<file path="src/rtl/dom_rng_pkg.sv">
// Shared constants, state encoding and width helpers for the DOM fresh-mask source.
package dom_rng_pkg;

  localparam int          LFSR_W    = 32;
  // Feedback taps of x^32+x^22+x^2+x+1 on the state bits s[31], s[21], s[1], s[0].
  localparam logic [31:0] LFSR_TAPS = 32'h8020_0003;
  // Substituted for an all-zero seed so no LFSR can start in the lock-up state.
  localparam logic [31:0] ZERO_SUB  = 32'h0000_0001;

  typedef enum logic [1:0] {
    ST_UNSEEDED = 2'd0,
    ST_LOADING  = 2'd1,
    ST_WARMUP   = 2'd2,
    ST_RUN      = 2'd3
  } state_t;

  // Fresh-mask width of one DOM multiplier.
  function automatic int zw(input int shares);
    return shares * (shares - 1);
  endfunction

  // Blinding-bit width of one DOM multiplier.
  function automatic int bw(input int shares);
    return 2 * shares;
  endfunction

  // Number of LFSRs, one per output mask bit.
  function automatic int k(input int shares);
    return 3 * zw(shares) + 3 * bw(shares);
  endfunction

endpackage

</file>
<file path="src/rtl/dom_lfsr32.sv">
// One seeded 32-bit Fibonacci LFSR; emits its MSB as one fresh mask bit.
module dom_lfsr32
  import dom_rng_pkg::*;
(
  input  logic              ClkxCI,
  input  logic              RstxRI,
  input  logic              LoadxSI,
  input  logic              StepxSI,
  input  logic [LFSR_W-1:0] DinxDI,
  output logic              BitxDO
);

  logic [LFSR_W-1:0] SxDP;

  // Load a (zero-substituted) seed, or shift in the XOR of the tap bits.
  // NOTE: the LFSR state is reset to a non-zero value on purpose; an all-zero register would never leave zero.
  // NOTE: sequential state uses non-blocking assignments so every flop samples pre-edge values.
  always_ff @(posedge ClkxCI or posedge RstxRI) begin
    if (RstxRI) begin
      SxDP <= ZERO_SUB;
    end else if (LoadxSI) begin
      SxDP <= (DinxDI == '0) ? ZERO_SUB : DinxDI;
    end else if (StepxSI) begin
      SxDP <= {SxDP[LFSR_W-2:0], ^(SxDP & LFSR_TAPS)};
    end
  end

  assign BitxDO = SxDP[LFSR_W-1];

endmodule

</file>
<file path="src/rtl/dom_fresh_mask_source.sv">
// Fresh-randomness source for the masked DOM AES S-box: seed loading, warm-up,
// lock-step advance and packing of the per-bit LFSR outputs into mask buses.
module dom_fresh_mask_source
  import dom_rng_pkg::*;
#(
  parameter int SHARES = 2,
  parameter int WARMUP = 32
) (
  input  logic                    ClkxCI,
  input  logic                    RstxRI,
  input  logic                    SeedStartxSI,
  input  logic [LFSR_W-1:0]       SeedxDI,
  input  logic                    SeedValidxSI,
  output logic                    SeedReadyxSO,
  input  logic                    EnxSI,
  output logic                    ValidxSO,
  output logic [zw(SHARES)-1:0]   _Zmul1xDO,
  output logic [zw(SHARES)-1:0]   _Zmul2xDO,
  output logic [zw(SHARES)-1:0]   _Zmul3xDO,
  output logic [bw(SHARES)-1:0]   _Bmul1xDO,
  output logic [bw(SHARES)-1:0]   _Bmul2xDO,
  output logic [bw(SHARES)-1:0]   _Bmul3xDO
);

  localparam int ZW     = zw(SHARES);
  localparam int BW     = bw(SHARES);
  localparam int K      = k(SHARES);
  localparam int IDX_W  = (K > 1) ? $clog2(K) : 1;
  localparam int WCNT_W = (WARMUP > 0) ? $clog2(WARMUP + 1) : 1;

  localparam logic [IDX_W-1:0]  IDX_LAST  = IDX_W'(K - 1);
  localparam logic [WCNT_W-1:0] WARM_LAST = WCNT_W'(WARMUP - 1);

  state_t             StatexDP, StatexDN;
  logic [IDX_W-1:0]   IdxxDP;
  logic [WCNT_W-1:0]  WarmCntxDP;
  logic               AcceptxS;
  logic               LastWordxS;
  logic               StepAllxS;
  logic [K-1:0]       RxD;

  assign LastWordxS = (IdxxDP == IDX_LAST);

  // Next-state decode; a seed restart overrides every state and ignores a same-cycle word.
  // NOTE: every signal gets a default first so no path leaves it unassigned (no latches).
  always_comb begin
    StatexDN  = StatexDP;
    AcceptxS  = 1'b0;
    StepAllxS = 1'b0;
    if (SeedStartxSI) begin
      StatexDN = ST_LOADING;
    end else begin
      case (StatexDP)
        ST_LOADING: begin
          if (SeedValidxSI) begin
            AcceptxS = 1'b1;
            if (LastWordxS) StatexDN = ST_WARMUP;
          end
        end
        ST_WARMUP: begin
          StepAllxS = 1'b1;
          if (WarmCntxDP == WARM_LAST) StatexDN = ST_RUN;
        end
        ST_RUN: begin
          StepAllxS = EnxSI;
        end
        default: ;
      endcase
    end
  end

  // State, seed index and warm-up counter registers.
  always_ff @(posedge ClkxCI or posedge RstxRI) begin
    if (RstxRI) begin
      StatexDP   <= ST_UNSEEDED;
      IdxxDP     <= '0;
      WarmCntxDP <= '0;
    end else begin
      StatexDP <= StatexDN;
      if (SeedStartxSI) begin
        IdxxDP <= '0;
      end else if (AcceptxS) begin
        IdxxDP <= LastWordxS ? '0 : IdxxDP + IDX_W'(1);
      end
      if (AcceptxS && LastWordxS) begin
        WarmCntxDP <= '0;
      end else if (StatexDP == ST_WARMUP) begin
        WarmCntxDP <= WarmCntxDP + WCNT_W'(1);
      end
    end
  end

  // One LFSR per mask bit; only the LFSR addressed by the seed index loads.
  for (genvar g = 0; g < K; g++) begin : g_lfsr
    dom_lfsr32 u_lfsr (
      .ClkxCI  (ClkxCI),
      .RstxRI  (RstxRI),
      .LoadxSI (AcceptxS && (IdxxDP == IDX_W'(g))),
      .StepxSI (StepAllxS),
      .DinxDI  (SeedxDI),
      .BitxDO  (RxD[g])
    );
  end

  assign SeedReadyxSO = (StatexDP == ST_LOADING);
  assign ValidxSO     = (StatexDP == ST_RUN);

  assign _Zmul1xDO = RxD[0*ZW +: ZW];
  assign _Zmul2xDO = RxD[1*ZW +: ZW];
  assign _Zmul3xDO = RxD[2*ZW +: ZW];
  assign _Bmul1xDO = RxD[3*ZW + 0*BW +: BW];
  assign _Bmul2xDO = RxD[3*ZW + 1*BW +: BW];
  assign _Bmul3xDO = RxD[3*ZW + 2*BW +: BW];

endmodule
</file>
<file path="config.mk">
export PLATFORM = asap7
export DESIGN_NAME = dom_fresh_mask_source
export DESIGN_NICKNAME = d
export VERILOG_FILES = /design/src/rtl/dom_rng_pkg.sv /design/src/rtl/dom_lfsr32.sv /design/src/rtl/dom_fresh_mask_source.sv
export SDC_FILE = /design/constraint.sdc
export NUM_CORES = 2
export LEC_CHECK = 0
export ABC_AREA = 1
export BUFFER_PORTS_ARGS = -buffer_cell BUFx2_ASAP7_75t_R
export CORE_UTILIZATION = 25
export CORNER = TC
export CTS_CLUSTER_SIZE = 16
export DETAILED_ROUTE_END_ITERATION = 16
export SLEW_MARGIN = 5
export SYNTH_ARGS = -nofsm -noshare
export SYNTH_HDL_FRONTEND = slang
export SYNTH_SLANG_ARGS = --single-unit
</file>
<file path="constraint.sdc">
# times in ps, capacitances in fF
create_clock -name ClkxCI -period 5440 [get_ports ClkxCI]
set_input_delay 272 -clock ClkxCI [delete_from_list [all_inputs] [get_ports ClkxCI]]
set_output_delay 272 -clock ClkxCI [all_outputs]
set_load 2 [all_outputs]
</file>
* After elaboration in Yosys (flattened, before gate mapping)
Index checks and enable logic that the tools add are counted.
Storage, ports and cells: output and inout port bits 20, memory bits (writable) 0, logic and storage cells 159, input port bits 37, memory bits (read-only) 0, bits in latches 0, memories kept 0, register bits 589
Operators by class: eq/ne operators 24, add/subtract/negate cells 2, magnitude comparators 0, shift-type cells 0, bitwise operators 0, div/mod/pow operators 0, reductions and logical operators 60, multiplexer cells 52, multiply operators 0
Operators by type and width (number):
- two-way mux 32 bit | 37
- XOR reduction 32 bit | 18
- == test 5 x 4 -> 1 bit, second input constant | 8
- nonzero test 2 bit | 20
- logical NOT 32 bit | 1
- == test 5 x 3 -> 1 bit, second input constant | 4
- logical AND 1 bit | 18
- two-way mux 5 bit | 3
- two-way mux 6 bit | 2
- == test 5 x 2 -> 1 bit, second input constant | 2
- == test 5 bit, second input constant | 2
- two-way mux 2 bit | 4
- adder 6 x 1 -> 6 bit, second input constant | 1
- == test 6 x 5 -> 1 bit, second input constant | 1
- != test 3 bit, second input constant | 2
- adder 5 x 1 -> 5 bit, second input constant | 1
- == test 5 x 1 -> 1 bit, second input constant | 1
- logical NOT 5 bit | 1
- == test 2 bit, second input constant | 2
- two-way mux 1 bit | 4
- case mux 2 bit (2 select lines) | 1
- AND reduction 4 bit | 1
- != test 3 x 2 -> 1 bit, second input constant | 1
- nonzero test 3 bit | 1
- 2 further kinds | 2

* Logic depth before layout (Yosys ltp)
depth in word-level cells 5, depth in mapped cells 11, gate-level depth less buffers 8

* Hierarchy
A second synthesis with hierarchy kept.
Second synthesis, totals: cell total of the unflattened synthesis 3915, area, all modules 511.102 µm²
By module, submodules not included:
- dom_lfsr32 | instances 18, area an instance 27.571 µm², cells each 211, seq. area each 12.131 µm²
- dom_fresh_mask_source | instances 1, area an instance 14.828 µm², cells each 117, seq. area each 4.928 µm²

* Worst setup path before layout
Ideal clock, no wire load.
path kind input port to flip-flop, start input SeedStartxSI, end register g_lfsr[6].u_lfsr.SxDP[23], data arrival time 497.0 ps, required time 5411.5 ps, buffers on the path 4, cell stages on the path 10, slack 4914.6 ps, library setup time 28.5 ps, path through BUFx4f INVx3 NAND2x1 NOR2x2 INVx2 BUFx3 BUFx2 BUFx2 NAND2x1 OAI21x1
On the way: cells in the longest elaborated chain, start to end 3, elaborated cells between the ends (all ways) 5, classes of those cells mux: 3; reduce/logical: 2
RTL lines:
- start: declaration | line dom_fresh_mask_source.sv:11 | input logic SeedStartxSI,
- two-way mux 1 bit | line dom_fresh_mask_source.sv:50 | if (SeedStartxSI) begin
- logical AND 1 bit | line dom_fresh_mask_source.sv:98 | .LoadxSI (AcceptxS && (IdxxDP == IDX_W'(g))),
- two-way mux 32 bit or nonzero test 2 bit (tied branches)
- end signal: assignment | line dom_lfsr32.sv:22 | SxDP <= (DinxDI == '0) ? ZERO_SUB : DinxDI;
- end signal: assignment | line dom_lfsr32.sv:24 | SxDP <= {SxDP[LFSR_W-2:0], ^(SxDP & LFSR_TAPS)};
- end: declaration | line dom_lfsr32.sv:13 | logic [LFSR_W-1:0] SxDP;
Parallel ways exist; a longest one is shown, timed or not. A chain may end at the register's enable or synchronous reset.

* Worst setup path after layout
start input SeedStartxSI, end register g_lfsr[13].u_lfsr.SxDP[0]
On the way: cells in the longest elaborated chain, start to end 3, elaborated cells between the ends (all ways) 5, classes of those cells mux: 3; reduce/logical: 2
RTL lines (line):
- two-way mux 1 bit | dom_fresh_mask_source.sv:50
- logical AND 1 bit | dom_fresh_mask_source.sv:98
- two-way mux 32 bit or nonzero test 2 bit (tied branches)
- end signal: assignment | dom_lfsr32.sv:22
- end signal: assignment | dom_lfsr32.sv:24
- end: declaration | dom_lfsr32.sv:13
Parallel ways exist; a longest one is shown, timed or not.

==> metrics.txt <==
status finished with violations; largest net degree at the start of global routing 117; # port buffers 56; hold-fix buffers at CTS 0; Cell Chain, Critical Path BUFx2 > INVx3 > NAND2x1 > NOR2x2 > INVx8 > BUFx6f > BUFx3 > BUFx3 > BUFx3 > NOR2x1 > AOI21x1 > NAND2x1; LEAKAGE 388 nW; min Tclk post-route 949 ps; syn avg cell area 0.140 sq um; final hold violations 0; Initial DRT Pass Iterations 4; Slowest cell on crit path BUFx3; vias per cell 7.50; # diodes 0; grt total ovfl 0; FF+latch count, synth 589; Synth cell types 32; Crit. End Element register; most common cell after layout, fill and taps aside NAND2x1; Longest Clk Path Bufs 3; Slew Viols, Final 130; post-DR wirelength/cell 2.71 microns; failing checks slew limit; WS Path Type in -> reg; Die X 49.0 microns; CTS buffer count 43; HP Class reg -> reg; share of layout cells above drive strength 1 7.47%; via total after detailed routing 35900; Achievable Freq 1050 MHz; RSZ-0062 raised after global routing false; Fillers 9250; first-pass GRT wire length 19.4 mm; die area 2400 sq um; DP HPWL 7.89 mm; CP arrival 1025 ps; VDD IR max 0.285 mV; pwr dens 867 nW/um^2; Reg clk slew, reported paths 14 ps; CP Max Fanout 61; final setup violation count 0; cell mode on critical path BUFx3; post_cts resized 0; H-tree depth 2; nets 4386; Post-DRT Antenna Nets 0; Startpoint Class primary input; most frequent cells in the layout NAND2x1, DFFASRHQNx1, TIEHIx1, AOI21x1, NOR2x1; clock skew 13.3 ps; Req. time, crit path 5516 ps; max_slew headroom -50.3%; total track usage 6.43%; Iter 0 DRT Violations 746; DRC 0; Cells after Synth 3928; core box area 2190 sq um; Seq. cell area 223 sq um; TNS Setup 0 ps; CTS Root Buffer Type BUFx16f; die height 49.0 microns; Placer Congestion 0.543; Hold Slack 52.8 ps; post-synthesis sequential area ratio 40.5%; number of global-route vias before repair 32200; Rows 173; final wirelength 13.0 mm; crit share post-route 17.5%; Area Overhead vs Synth 7.79%; Ports 57; Post-Syn Area 551 sq um; setup bufs post-CTS 0; YS warnings 1; Skew-Pair Late Insertion Delay 92 ps; worst slew pin tran 481 ps; clk sinks 589; footprint of the multi-input gates 293 sq um; Max-Cap Viols 0; initial core utilization 25.2%; CTS tree done; Worst path max stage delay 117 ps
==> through the flow <==
step	instance area (sq um)	utilization [%]	total power [mW]	setup slack (ps)	std cells
floorplan	577	-	0.374	2908	4516
finish	594	27.1	0.515	4491	4786
global route	594	27.1	0.534	4468	4786
CTS	594	27.1	0.518	4505	4784
detailed placement	574	26.2	0.390	4405	4735
global placement	574	26.2	0.388	4418	4735
==> logic make-up (layout without fill, tap and decap cells) <==
group           after synthesis  after routing  synth area share (%)
simple gates               1783           1783                  31.0
flops                       589            589                  40.5
compound gates              968            968                  20.4
other cells                   1            589               0.00794
buf+inv                     527            364                  6.39
xor+xnor                     60             60                  1.75
==> flip-flops by register name (all words and copies together) (netlist names) <==
signal and cells:
IdxxDP 5, StatexDP 2, WarmCntxDP 6, g_lfsr.u_lfsr.SxDP 576
==> worst paths after layout <==
path / from / endpoint / slack, ps / cells after the start
setup / recovery: SeedStartxSI / g_lfsr[13].u_lfsr.SxDP[0] / 4491 / 12
hold / removal: g_lfsr[15].u_lfsr.SxDP[25] / g_lfsr[15].u_lfsr.SxDP[26] / 53 / 1
setup reg to reg: StatexDP[1] / g_lfsr[13].u_lfsr.SxDP[0] / 4619 / 11
hold reg to reg: g_lfsr[15].u_lfsr.SxDP[25] / g_lfsr[15].u_lfsr.SxDP[26] / 53 / 1
max in group asynchronous: RstxRI / g_lfsr[11].u_lfsr.SxDP[16] / 4866 / 5
min in group asynchronous: RstxRI / g_lfsr[13].u_lfsr.SxDP[14] / 206 / 2
==> area by class of cell <==
type | instances | share of cell area [%]
Clock inverter | 5 | 0.174
Tap cell | 433 | 2.13
Multi-Input combinational cell | 2811 | 49.3
Inverter | 189 | 1.44
Tie cell | 589 | 4.34
Sequential cell | 589 | 37.6
Clock buffer | 44 | 3.14
Timing Repair Buffer | 126 | 1.94
==> worst max-delay path: cells and delay by family <==
kind,cells,cell delay (ps)
buffers and inverters,7,450
AO/OA/AOI/OAI,1,22
AND/OR/NAND/NOR,4,217
==> power by group <==
group / internal [mW] / total, mW / leakage (nW) / switching (mW)
combinational: 0.0742 / 0.192 / 264 / 0.118
sequential: 0.169 / 0.195 / 91.9 / 0.0263
clock: 0.0786 / 0.128 / 31.4 / 0.0491
total: 0.322 / 0.515 / 388 / 0.193
==> synth_stat cells (all sizes together) <==
| library cell | n | area, sq um |
|---|---|---|
| AND3 | 62 | 5.42 |
| TIEHI | 1 | 0.0437 |
| DFFASRHQN | 589 | 223 |
| OAI21 | 327 | 38.1 |
| XNOR2 | 18 | 2.89 |
| XOR2 | 42 | 6.74 |
| NOR3 | 8 | 1.41 |
| NOR2 | 457 | 40.1 |
| NAND2 | 1039 | 91.0 |
| OA21 | 59 | 6.02 |
| BUF | 338 | 26.8 |
| AOI21 | 469 | 54.7 |
| AOI22 | 60 | 8.75 |
| NAND3 | 181 | 29.4 |
| INV | 189 | 8.41 |
| AND2 | 15 | 1.37 |
| AO22 | 2 | 0.262 |
| OR3 | 21 | 1.84 |
| AO21 | 49 | 4.29 |
| AO32 | 2 | 0.233 |
==> per-layer routing <==
| layer | track usage, % | vias up | wire, microns |
|---|---|---|---|
| M6 | 0 | 0 | 0 |
| M5 | 0.756 | 0 | 189 |
| M1 | - | 12800 | - |
| M4 | 1.50 | 131 | 1110 |
| M3 | 13.7 | 1662 | 6630 |
| M7 | 0 | - | 0 |
| M2 | 15.2 | 21300 | 5040 |
Power figures use the tool's default switching activity.
